**src/rtl/fifo_ctrl_pkg.sv**
```systemverilog
// fifo_ctrl_pkg: shared constants and types for the FIFO pointer/flag
// controller and its round-robin write arbiter.
//   FIFO_DEPTH_DEF : default number of FIFO entries
//   ptr_width()    : pointer/count width (address bits plus wrap bit)
//   prod_idx_t     : producer index (two producers)
//   LAST_GNT_RST   : last_gnt reset value, so producer 0 wins the first tie
package fifo_ctrl_pkg;

    localparam int FIFO_DEPTH_DEF = 8;

    // Pointers and the occupancy count carry one extra bit so that a full
    // FIFO (DEPTH entries) is distinguishable from an empty one.
    function automatic int ptr_width(input int depth);
        return $clog2(depth) + 1;
    endfunction

    typedef logic prod_idx_t;

    localparam prod_idx_t LAST_GNT_RST = 1'b1;

endpackage

```
**src/rtl/fifo_ctrl_arb_rr_arb2.sv**
```systemverilog
// rr_arb2: two-input round-robin arbiter, purely combinational.
//   req      in  [1:0] request per producer
//   enable   in        arbitration allowed (low forces no grant)
//   last_gnt in        producer granted most recently (register lives in parent)
//   gnt      out [1:0] one-hot grant, zero when nothing is granted
module rr_arb2
    import fifo_ctrl_pkg::*;
(
    input  logic [1:0] req,
    input  logic       enable,
    input  prod_idx_t  last_gnt,
    output logic [1:0] gnt
);

    // Grant the lone requester; on a tie grant the one not served last.
    always_comb begin
        gnt = 2'b00;
        if (enable) begin
            case (req)
                2'b01:   gnt = 2'b01;
                2'b10:   gnt = 2'b10;
                2'b11:   gnt = (last_gnt == 1'b1) ? 2'b01 : 2'b10;
                default: gnt = 2'b00;
            endcase
        end else begin
            gnt = 2'b00;
        end
    end

endmodule

```
**src/rtl/fifo_ctrl_arb.sv**
```systemverilog
// fifo_ctrl_arb: pointer/flag controller and two-writer round-robin arbiter
// for an external FIFO storage array. Carries no data.
//   clk, reset            : clock; synchronous active-high reset
//   wr_req[1:0]           : per-producer write request
//   wr_gnt[1:0], wr_en    : one-hot grant and array write strobe (combinational)
//   wr_sel                : granted producer index for the data mux
//   wr_addr, rd_addr      : array write/read addresses
//   rd_req, rd_en         : consumer request and acceptance (combinational)
//   full, empty, count    : registered occupancy state
//   almost_full           : count >= AFULL_TH, present only when the macro
//                           FIFO_CTRL_AFULL_EN is defined
module fifo_ctrl_arb
    import fifo_ctrl_pkg::*;
#(
    parameter int DEPTH = FIFO_DEPTH_DEF,
`ifdef FIFO_CTRL_AFULL_EN
    parameter int AFULL_TH = DEPTH - 2,
`endif
    localparam int AW = $clog2(DEPTH)
)(
    input  logic          clk,
    input  logic          reset,
    input  logic [1:0]    wr_req,
    output logic [1:0]    wr_gnt,
    output logic          wr_en,
    output logic          wr_sel,
    output logic [AW-1:0] wr_addr,
    input  logic          rd_req,
    output logic          rd_en,
    output logic [AW-1:0] rd_addr,
    output logic          full,
    output logic          empty,
    output logic [AW:0]   count
`ifdef FIFO_CTRL_AFULL_EN
    ,
    output logic          almost_full
`endif
);

    localparam int PW = ptr_width(DEPTH);
    localparam logic [PW-1:0] PTR_ONE = {{(PW-1){1'b0}}, 1'b1};

    logic [PW-1:0] wr_ptr_r;
    logic [PW-1:0] rd_ptr_r;
    logic [PW-1:0] count_r;
    logic          full_r;
    logic          empty_r;
    prod_idx_t     last_gnt_r;

    logic [1:0]    gnt_s;
    logic          arb_en_s;
    logic          wr_en_s;
    logic          rd_en_s;
    logic [PW-1:0] wr_ptr_nxt_s;
    logic [PW-1:0] rd_ptr_nxt_s;
    logic [PW-1:0] count_nxt_s;

    // A full FIFO refuses writes even if a read frees a slot this cycle.
    assign arb_en_s = ~full_r;

    rr_arb2 u_arb (
        .req      (wr_req),
        .enable   (arb_en_s),
        .last_gnt (last_gnt_r),
        .gnt      (gnt_s)
    );

    assign wr_en_s = |gnt_s;
    assign rd_en_s = rd_req & ~empty_r;

    assign wr_gnt  = gnt_s;
    assign wr_en   = wr_en_s;
    assign wr_sel  = gnt_s[1];
    assign rd_en   = rd_en_s;
    assign wr_addr = wr_ptr_r[AW-1:0];
    assign rd_addr = rd_ptr_r[AW-1:0];
    assign full    = full_r;
    assign empty   = empty_r;
    assign count   = count_r;

    // Next pointer and occupancy values for the accepted transfers.
    always_comb begin
        wr_ptr_nxt_s = wr_ptr_r;
        rd_ptr_nxt_s = rd_ptr_r;
        count_nxt_s  = count_r;
        if (wr_en_s) begin
            wr_ptr_nxt_s = wr_ptr_r + PTR_ONE;
        end else begin
            wr_ptr_nxt_s = wr_ptr_r;
        end
        if (rd_en_s) begin
            rd_ptr_nxt_s = rd_ptr_r + PTR_ONE;
        end else begin
            rd_ptr_nxt_s = rd_ptr_r;
        end
        case ({wr_en_s, rd_en_s})
            2'b10:   count_nxt_s = count_r + PTR_ONE;
            2'b01:   count_nxt_s = count_r - PTR_ONE;
            default: count_nxt_s = count_r;
        endcase
    end

    // Pointer, occupancy and flag registers; flags derive from next pointers
    // so they always agree with the pointers they describe.
    always_ff @(posedge clk) begin
        if (reset) begin
            wr_ptr_r   <= {PW{1'b0}};
            rd_ptr_r   <= {PW{1'b0}};
            count_r    <= {PW{1'b0}};
            full_r     <= 1'b0;
            empty_r    <= 1'b1;
            last_gnt_r <= LAST_GNT_RST;
        end else begin
            wr_ptr_r <= wr_ptr_nxt_s;
            rd_ptr_r <= rd_ptr_nxt_s;
            count_r  <= count_nxt_s;
            full_r   <= (wr_ptr_nxt_s[AW-1:0] == rd_ptr_nxt_s[AW-1:0]) &&
                        (wr_ptr_nxt_s[AW] != rd_ptr_nxt_s[AW]);
            empty_r  <= (wr_ptr_nxt_s == rd_ptr_nxt_s);
            if (wr_en_s) begin
                last_gnt_r <= prod_idx_t'(gnt_s[1]);
            end else begin
                last_gnt_r <= last_gnt_r;
            end
        end
    end

`ifdef FIFO_CTRL_AFULL_EN
    localparam logic [PW-1:0] AFULL_C = PW'(AFULL_TH);

    logic almost_full_r;

    assign almost_full = almost_full_r;

    // Almost-full tracks the count register, judged on the next count.
    always_ff @(posedge clk) begin
        if (reset) begin
            almost_full_r <= 1'b0;
        end else begin
            almost_full_r <= (count_nxt_s >= AFULL_C);
        end
    end
`endif

endmodule

```
**config.mk**
```make
export PLATFORM = asap7
export DESIGN_NAME = fifo_ctrl_arb
export DESIGN_NICKNAME = d
export VERILOG_FILES = /design/src/rtl/fifo_ctrl_pkg.sv /design/src/rtl/fifo_ctrl_arb_rr_arb2.sv /design/src/rtl/fifo_ctrl_arb.sv
export SDC_FILE = /design/constraint.sdc
export NUM_CORES = 1
export LEC_CHECK = 0
export CORE_ASPECT_RATIO = 2
export CORE_MARGIN = 1.5
export CORE_UTILIZATION = 26
export CORNER = WC
export CTS_CLUSTER_SIZE = 14
export DETAILED_ROUTE_END_ITERATION = 6
export DONT_BUFFER_PORTS = 1
export PLACE_DENSITY_LB_ADDON = 0.3
export REMOVE_ABC_BUFFERS = 1
export SLEW_MARGIN = 25
export SYNTH_ARGS = -nofsm -noshare
export SYNTH_HDL_FRONTEND = slang
export SYNTH_HIERARCHICAL = 1
export SYNTH_MINIMUM_KEEP_SIZE = 0
export SYNTH_SLANG_ARGS = --single-unit
export TNS_END_PERCENT = 30
```
**constraint.sdc**
```tcl
# times in ps, capacitances in fF
create_clock -name clk -period 500 [get_ports clk]
set_clock_uncertainty 10 [all_clocks]
set_input_delay 50 -clock clk [delete_from_list [all_inputs] [get_ports clk]]
set_output_delay 50 -clock clk [all_outputs]
set_load 5 [all_outputs]
```
==> results_dict.tcl, run 1 <==
set metrics [dict create \
    status "finished, final reports clean" \
    grt_max_degree 12 \
    worstPathArrival_ps 521 \
    maxCapViolations 0 \
    cp_max_fo 4 \
    antenna_cells 0 \
    worst_slack_ps 15.31 \
    avgSynthCellArea_sq_um 0.1312 \
    post-route-period-util_pct 96.94 \
    place_congestion 0.4816 \
    seqCellArea_sq_um 4.374 \
    setup_viol 0 \
    critical_path.endpoint_type "flip-flop" \
    rsz0062_at_grt "yes" \
    whs_ps 15.84 \
    totalWireLength_microns 217 \
    yosys-top-cells-count "INVx1 (16), DFFHQNx1 (15), BUFx2 (9), XNOR2x2 (9), AND2x2 (8)" \
    worstPathRequired_ps 537 \
    area_growth_pct 20.18 \
    dr_wl_m3_microns 110 \
    power_mw 0.09335 \
    swShare_pct 36.75 \
    use_m2_pct 4.520 \
    die-area_sq_um 103.2 \
    yosys_warnings 33 \
    final_util_pct 32.36 \
    dp_slack_ps 2.750 \
    clock_latency_ps 63 \
    pwr-share-comb_pct 43.3 \
    synth_area_sq_um 12.86 \
    hold_viol_final 0 \
    nets 112 \
    seqPwrFrac_pct 40.7 \
    crit_path_max_incr_delay_ps 90 \
    tightest_slew_ps 123.4 \
    grt.m3_usage_pct 5.716 \
    slew_violations 0 \
    wl_m4_microns 22 \
    async_reset_ff_share_pct 0 \
    powerDensity_nw_per_um2 6040 \
    dpl_cell_area_sq_um 14.74 \
    drc 0 \
    yosysTopAreaCellShare_pct 34.01 \
    dr.pass1.iters 2 \
    path_class "reg2reg" \
    start_util_pct 26.92 \
    path_cells "INVx1 > NAND2x1 > AND3x2 > NOR2x2 > BUFx3 > OR3x1 > XNOR2x2 > XOR2x2 > AND4x2" \
    yosysSeqAreaShare_pct 34.01 \
    fill_cells 245 \
    fin_area_sq_um 15.45 \
    io_pins 22 \
    drive_gt1_share_pct 51.43 \
    p_int_mw 0.05887 \
    leakage_nw 173.8 \
    grt_pass1_vias 764 \
    via_per_inst 4.124 \
    start_kind "flip-flop" \
    wl_m2_microns 71 \
    grtUsagem4_pct 1.624 \
    htreeDepth 1 \
    p_sw_mw 0.03431 \
    multi_input_area_sq_um 6.707 \
    vias 730 \
    cts_tree "built" \
    ys.flop_type "DFFHQNx1" \
    wl_per_cell_microns 1.226 \
    clockRootBuffer "BUFx2" \
    place_inst 168 \
    critPathSlowestCell "DFFHQNx1" \
    dp_hpwl_microns 179.6 \
    core_area_sq_um 47.76 \
    row_count 36 \
    timing.slew.headroom_pct 61.44 \
    synthTopCellsByArea "DFFHQNx1 (34%), XNOR2x2 (11%), AND2x2 (5.4%)" \
    yosysUniqueCellTypes 27 \
    fin_cells 177 \
    dr.first_iter.drc_count 6 \
    fin_tns_setup_ps 0 \
    io_buffers 0 \
    grt_usage_pct 2.736 \
    clock_power_share_pct 16.0 \
    top_usage_layer "M3" \
    ant_nets 0 \
    period_needed_ps 484.7 \
    syn-instance-count 98 \
    ys_seq_elements 15 \
    die_y_microns 12.94 \
    path_clk_slew_ps 41 \
    yosysTopAreaCell "DFFHQNx1" \
    grt_pass1_wl_microns 337 \
    synth.most_common_cell "INVx1" \
    ir_worst_vdd_v 0.001812 \
    max_freq_ghz 2.063 \
    cts.sinks 15 \
    die_w_microns 7.972 \
    numCtsBuffers 3 \
    grt-ovfl-total 0 \
    clockBufferDepth 2 \
    hold_path_class "in2reg" \
]
-- layout by cell type, fill, tap and decap left out, types with 2 or more instances in the layout --
cell type  Yosys  layout
AND2x2         8       8
NOR2x1         2       2
AND3x1         4       3
INVx1         16      15
NAND2x1        3       3
OR3x1          2       2
DFFHQNx1      15      15
NOR3x1         2       2
OR4x1          2       2
AO21x1         2       2
XNOR2x1        2       2
OA211x2        3       3
BUFx2          9      15
XOR2x2         4       4
INVx2          2       3
XNOR2x2        9       9
INVx4          2       2
OA21x2         2       2
BUFx3          0       2
-- timing repair --
item,in CTS,in global routing
setup buffers,0,2
hold endpoints to repair,4,0
endpoints found under the setup margin,0,1
hold buffers,3,0
resized for setup,0,3
-- per-layer routing --
layer,share of wire [%],up-vias
M6,0,0
M2,33,371
M5,6.0,2
M3,51,38
M4,10,15
M1,-,304
M7,0,-
-- state kept, by name (all words and copies together), names as in the netlist --
register	cells
count	4
full	1
last_gnt_r	1
rd_ptr_r	4
empty	1
wr_ptr_r	4
-- area by class of cell --
class,instances,share of cell area (%)
Inverter,20,6.509
Sequential cell,15,28.30
Timing Repair Buffer,13,6.321
Multi-Input combinational cell,53,43.40
Tap cell,72,13.58
Clock buffer,4,1.887
-- path summary, 6_finish.rpt --
check	startpoint	end	slack [ps]	cells past startpoint
max	last_gnt_r	full	15	9
min	reset	wr_ptr_r[1]	16	2
max reg2reg	last_gnt_r	full	15	9
min reg2reg	rd_ptr_r[2]	rd_ptr_r[2]	110	2
-- critical path, delay by kind of cell (launching register included) --
kind	cells	cell delay [ps]
xor gates and xnor gates	2	104
buffers and inverters	2	58
and+or+nand+nor	5	206
DFF	1	90
-- kinds of logic (layout without fill, tap and decap cells) --
group | Yosys count | after routing | share of synthesized area, %
compound gates | 9 | 9 | 8.844
xor+xnor | 15 | 15 | 18.93
buf+inv | 30 | 37 | 13.95
fa+ha+maj | 1 | 1 | 1.587
flops | 15 | 15 | 34.01
simple gates | 28 | 28 | 22.68
-- power groups by stage --
| stage | clock [mW] | sequential [mW] | combinational, mW |
|---|---|---|---|
| 5_1_grt | 0.0163 | 0.0384 | 0.0425 |
| 2_1_floorplan | 0 | 0.0388 | 0.0350 |
| 3_5_place_dp | 0 | 0.0393 | 0.0397 |
| 4_1_cts | 0.0155 | 0.0381 | 0.0403 |
| 6_report | 0.0149 | 0.0380 | 0.0404 |
| 3_3_place_gp | 0 | 0.0392 | 0.0396 |
Note: power is estimated with default switching activity, not from simulation.
==> inputs of run 2 (changes only) <==
ABC_AREA = 1   (was not set)
SLEW_MARGIN = 10   (was 25)
==> results_dict.tcl, run 2 <==
set metrics [dict create \
    status "finished, final reports clean" \
    maxCapViolations 0 \
    postCtsResizedCells 0 \
    timing.slew.headroom_pct 60.38 \
    slew_violations 0 \
    post-cts-setup-buffers 0 \
    grt_pass1_wl_microns 470 \
    ys_seq_elements 15 \
    grt_usage_pct 3.083 \
    wl_per_cell_microns 1.406 \
    dp_hpwl_microns 267.4 \
    critPathSlowestCell "DFFHQNx1" \
    clock_latency_ps 71 \
    cp_common_cell "NAND2x1" \
    grtUsagem4_pct 1.460 \
    numCtsBuffers 3 \
    nets 137 \
    synthTopCellsByArea "DFFHQNx1 (27%), XOR2x2 (7.8%), NAND2x1 (7.5%)" \
    clockBufferDepth 2 \
    critical_path.endpoint_type "flip-flop" \
    yosysTopAreaCell "DFFHQNx1" \
    yosysUniqueCellTypes 25 \
    place_congestion 0.4695 \
    ant_nets 0 \
    grt_max_degree 11 \
    start_util_pct 26.66 \
    setup_viol 0 \
    row_count 41 \
    grt_pass1_vias 1011 \
    seqPwrFrac_pct 39.0 \
    die_y_microns 14.24 \
    io_buffers 0 \
    syn-instance-count 132 \
    htreeDepth 1 \
    clockRootBuffer "BUFx4" \
    io_pins 22 \
    use_m2_pct 3.861 \
    hold_viol_final 0 \
    worstPathArrival_ps 486 \
    ys.flop_type "DFFHQNx1" \
    clock_power_share_pct 19.4 \
    avgSynthCellArea_sq_um 0.1244 \
    async_reset_ff_share_pct 0 \
    grt-ovfl-total 0 \
    start_kind "flip-flop" \
    crit_path_max_incr_delay_ps 78 \
    worstPathRequired_ps 540 \
    yosys_warnings 33 \
    yosys-top-cells-count "DFFHQNx1 (15), INVx1 (15), NAND2x1 (14), NOR2x1 (12), OAI21x1 (10)" \
    area_growth_pct 14.03 \
    cts_tree "built" \
    dr.first_iter.drc_count 16 \
    rsz0062_at_grt "no" \
    die_w_microns 8.618 \
    path_class "reg2reg" \
    die-area_sq_um 122.7 \
    worst_slack_ps 54.21 \
    path_cells "INVx1 > AND2x4 > NOR2x2 > INVx3 > NAND2x2 > BUFx5 > NAND3x2 > NAND2x1 > OAI21x1 > NAND2x1 > NAND2x1 > OAI21x1" \
    p_int_mw 0.05769 \
    antenna_cells 0 \
    p_sw_mw 0.03985 \
    dp_slack_ps 53.08 \
    dr.pass1.iters 2 \
    vias 963 \
    drc 0 \
    via_per_inst 4.542 \
    leakage_nw 191.9 \
    hold_path_class "in2reg" \
    top_usage_layer "M3" \
    swShare_pct 40.78 \
    yosysTopAreaCellShare_pct 26.64 \
    period_needed_ps 445.8 \
    max_freq_ghz 2.243 \
    final_cell_mix "INVx1 (15), DFFHQNx1 (15), NAND2x1 (14)" \
    synth_area_sq_um 16.42 \
    yosysSeqAreaShare_pct 26.64 \
    cts.sinks 15 \
    powerDensity_nw_per_um2 5220 \
    core_area_sq_um 61.57 \
    whs_ps 21.07 \
    drive_gt1_share_pct 32.31 \
    tightest_slew_ps 126.8 \
    ir_worst_vdd_v 0.001764 \
    post-route-period-util_pct 89.16 \
    grt.m3_usage_pct 8.101 \
    totalWireLength_microns 298 \
    path_clk_slew_ps 28 \
    pwr-share-comb_pct 41.6 \
    cp_max_fo 7 \
]
-- run 2: changes by cell type in the layout (fill, tap and decap cells not counted), sizes merged, moves of 2 or more --
cell   delta
INV       +4
OAI21    +10
XNOR2    -11
AND3      -2
NAND2    +12
XOR2      +4
OA211     -2
OR4       -2
NOR2     +16
OR3       -2
AOI21     +9
BUF       -9
NAND3     +5
AND2      -6
-- run 2: cells by family after synthesis --
group	share of synthesized area (%)
flip-flops	26.64
AO/OA/AOI/OAI	18.56
adder cells (fa/ha/maj)	1.243
AND/OR/NAND/NOR	33.30
XOR/XNOR	7.815
buffers and inverters	12.43
-- run 2: power groups by stage --
stage                     combinational [mW]  clock, mW  sequential, mW
after floorplan                       0.0365          0          0.0387
after global placement                0.0404          0          0.0391
after detailed placement              0.0407          0          0.0392
after CTS                             0.0415     0.0198          0.0382
after global routing                  0.0428     0.0205          0.0384
final                                 0.0407     0.0189          0.0381
-- run 2: worst paths after layout --
path                            startpoint  cells after the start         end  slack, ps
worst min register to register    count[3]                      1    count[3]         97
worst max register to register  last_gnt_r                     12       empty         54
worst min-delay path             wr_req[0]                      4  last_gnt_r         21
worst max-delay path            last_gnt_r                     12       empty         54
-- run 2: final cells by class --
cell class / count / area (sq um)
inverters: 24 / 1.239
fillers: 309 / 42.85
repair buffers: 4 / 0.3353
clock buffers: 4 / 0.3791
flip-flops and latches: 15 / 4.374
multi-input cells: 83 / 10.00
well taps: 82 / 2.391
-- run 2: what timing repair did --
item	CTS	global route
hold buffers	1	0
hold endpoints to repair	14	0
setup endpoints to repair	0	0
-- run 2: stage by stage --
step	utilization, %	TNS, ps	power [mW]	cell area [sq um]	std cells
global route	30.40	0	0.1017	18.72	212
floorplan	-	-27.27	0.07527	15.62	122
detailed placement	29.67	0	0.07991	18.27	207
global placement	29.67	0	0.07956	18.27	207
CTS	30.40	0	0.09940	18.72	212
finish	30.40	0	0.09773	18.72	212
-- run 2: routing by layer --
metal / wire length [microns] / vias to the layer above / part of all wire [%]
M4: 26 / 15 / 8.7
M3: 185 / 39 / 62
M6: 0 / 0 / 0
M5: 14 / 0 / 4.7
M1: - / 392 / -
M7: 0 / - / 0
M2: 72 / 517 / 24
-- run 2: critical path: cells and delay by family, from the launching register on --
family,cells,cell delay (ps)
simple gates,7,185
buf+inv,3,100
flops,1,77
compound gates,2,50
==> inputs of run 3 (changes only) <==
CTS_CLUSTER_SIZE = not set   (was 14)
REMOVE_ABC_BUFFERS = not set   (was 1)
clock period = 474 ps   (was 500 ps; I/O delays follow)
==> results_dict.tcl, run 3 (synthesis gave the netlist of run 2 again) <==
set metrics [dict create \
    status "finished, final reports clean" \
    grt-ovfl-total 0 \
    numCtsBuffers 3 \
    clock_latency_ps 73 \
    leakage_nw 194.4 \
    drc 0 \
    die_w_microns 8.618 \
    clockRootBuffer "BUFx4" \
    place_congestion 0.4700 \
    final_common_cell "DFFHQNx1" \
    max_freq_ghz 2.242 \
    nets 137 \
    totalWireLength_microns 286 \
    setup_viol 0 \
    row_count 41 \
    final_cell_mix "DFFHQNx1 (15), INVx1 (14), NAND2x1 (14)" \
    clockBufferDepth 2 \
    post-route-period-util_pct 94.11 \
    powerDensity_nw_per_um2 5777 \
    wl_per_cell_microns 1.349 \
    whs_path_depth 4 \
    maxCapViolations 0 \
    drive_gt1_share_pct 33.08 \
    worstPathArrival_ps 490 \
    hold_buffers 1 \
    antenna_cells 0 \
    postCtsResizedCells 0 \
    grt_pass1_wl_microns 474 \
    fin_cells 212 \
    core_area_sq_um 61.57 \
    grt_usage_pct 3.083 \
    path_clk_slew_ps 28 \
    reg2reg_slack_ps 28 \
    dr.pass1.iters 2 \
    area_growth_pct 14.65 \
    seqCellArea_sq_um 4.374 \
    crit_path_max_incr_delay_ps 81 \
    die-area_sq_um 122.7 \
    hold_path_class "in2reg" \
    io_buffers 0 \
    critPathTopFamily "simple AND/OR/NAND/NOR gates" \
    hold_viol_final 0 \
    slew_violations 0 \
    r2r_end "count[2]" \
    multi_input_area_sq_um 10.00 \
    dp_slack_ps 24.86 \
    post-cts-setup-buffers 0 \
    timing.slew.headroom_pct 61.46 \
    rr_worst_depth 10 \
    start_kind "flip-flop" \
    tightest_slew_ps 123.3 \
    critical_path.endpoint_type "flip-flop" \
    cts.sinks 15 \
    via_per_inst 4.377 \
    path_class "reg2reg" \
    vias 928 \
    critPathSlowestCell "DFFHQNx1" \
    grt_max_degree 11 \
    worst_slack_ps 27.92 \
    syn_nets 138 \
    ir_worst_vdd_v 0.002352 \
    ant_nets 0 \
    r2r_start "last_gnt_r" \
    start_util_pct 26.66 \
    hp-start "wr_req[0]" \
    rsz0062_at_grt "no" \
    cp_num_buf_inv 2 \
    path_cells "INVx2 > AND2x4 > NOR2x2 > INVx3 > NAND2x2 > NOR2x2 > FAx1 > AO21x1 > AO21x1 > AND3x1" \
    worstPathRequired_ps 518 \
    cts_tree "built" \
    place_inst 207 \
    min_to "last_gnt_r" \
    fill_cells 297 \
    io_pins 22 \
    die_y_microns 14.24 \
    grt_pass1_vias 1001 \
    fin_tns_setup_ps 0 \
    period_needed_ps 446.1 \
    htreeDepth 1 \
    cp_max_fo 4 \
    dr.first_iter.drc_count 11 \
    dp_hpwl_microns 253.1 \
]
==> run 3: changes by cell type in the layout (fill, tap and decap cells not counted) <==
cell	change
INVx2	+1
INVx1	-1
BUFx10	+1
BUFx5	-1
==> run 3: final cells by class <==
class | instances | share of cell area [%]
clock buffers | 4 | 2.711
multi-input cells | 83 | 53.14
inverters | 24 | 6.661
flip-flops and latches | 15 | 23.24
well taps | 82 | 12.70
repair buffers | 4 | 1.549
==> run 3: worst max-delay path by stage <==
stage	from	to	cells past startpoint
4_1_cts	last_gnt_r	count[2]	10
6_report	last_gnt_r	count[2]	10
3_3_place_gp	last_gnt_r	count[2]	10
3_5_place_dp	last_gnt_r	count[2]	10
5_1_grt	last_gnt_r	count[2]	10
2_1_floorplan	last_gnt_r	count[1]	10
==> run 3: worst min-delay path, cell delays in order <==
cell and delay (ps):
NAND2x1 12, NOR2x2 19, INVx2 14, AO21x1 30
==> run 3: power by group <==
group	switching, mW	internal [mW]	total (mW)
sequential	0.00453	0.0356	0.0402
combinational	0.0280	0.0145	0.0426
clock	0.0101	0.0158	0.0259
==> run 3: layer usage <==
metal | vias to the layer above | GRT usage [%] | part of all wire (%) | wire [microns]
M6 | 0 | 0 | 0 | 0
M5 | 0 | 1.267 | 3.5 | 10
M4 | 8 | 1.752 | 10 | 29
M1 | 392 | - | - | -
M3 | 35 | 7.378 | 57 | 162
M2 | 493 | 4.502 | 29 | 83
M7 | - | 0 | 0 | 0
==> run 3: through the flow <==
stage / power [mW] / hold slack, ps / utilization [%] / instance area, sq um
finish: 0.1087 / 19.81 / 30.57 / 18.82
global route: 0.1126 / 21.79 / 30.57 / 18.82
CTS: 0.1099 / 19.04 / 30.57 / 18.82
floorplan: 0.08270 / 92.96 / - / 16.43
global placement: 0.08339 / 34.40 / 29.62 / 18.24
detailed placement: 0.08397 / 34.94 / 29.62 / 18.24
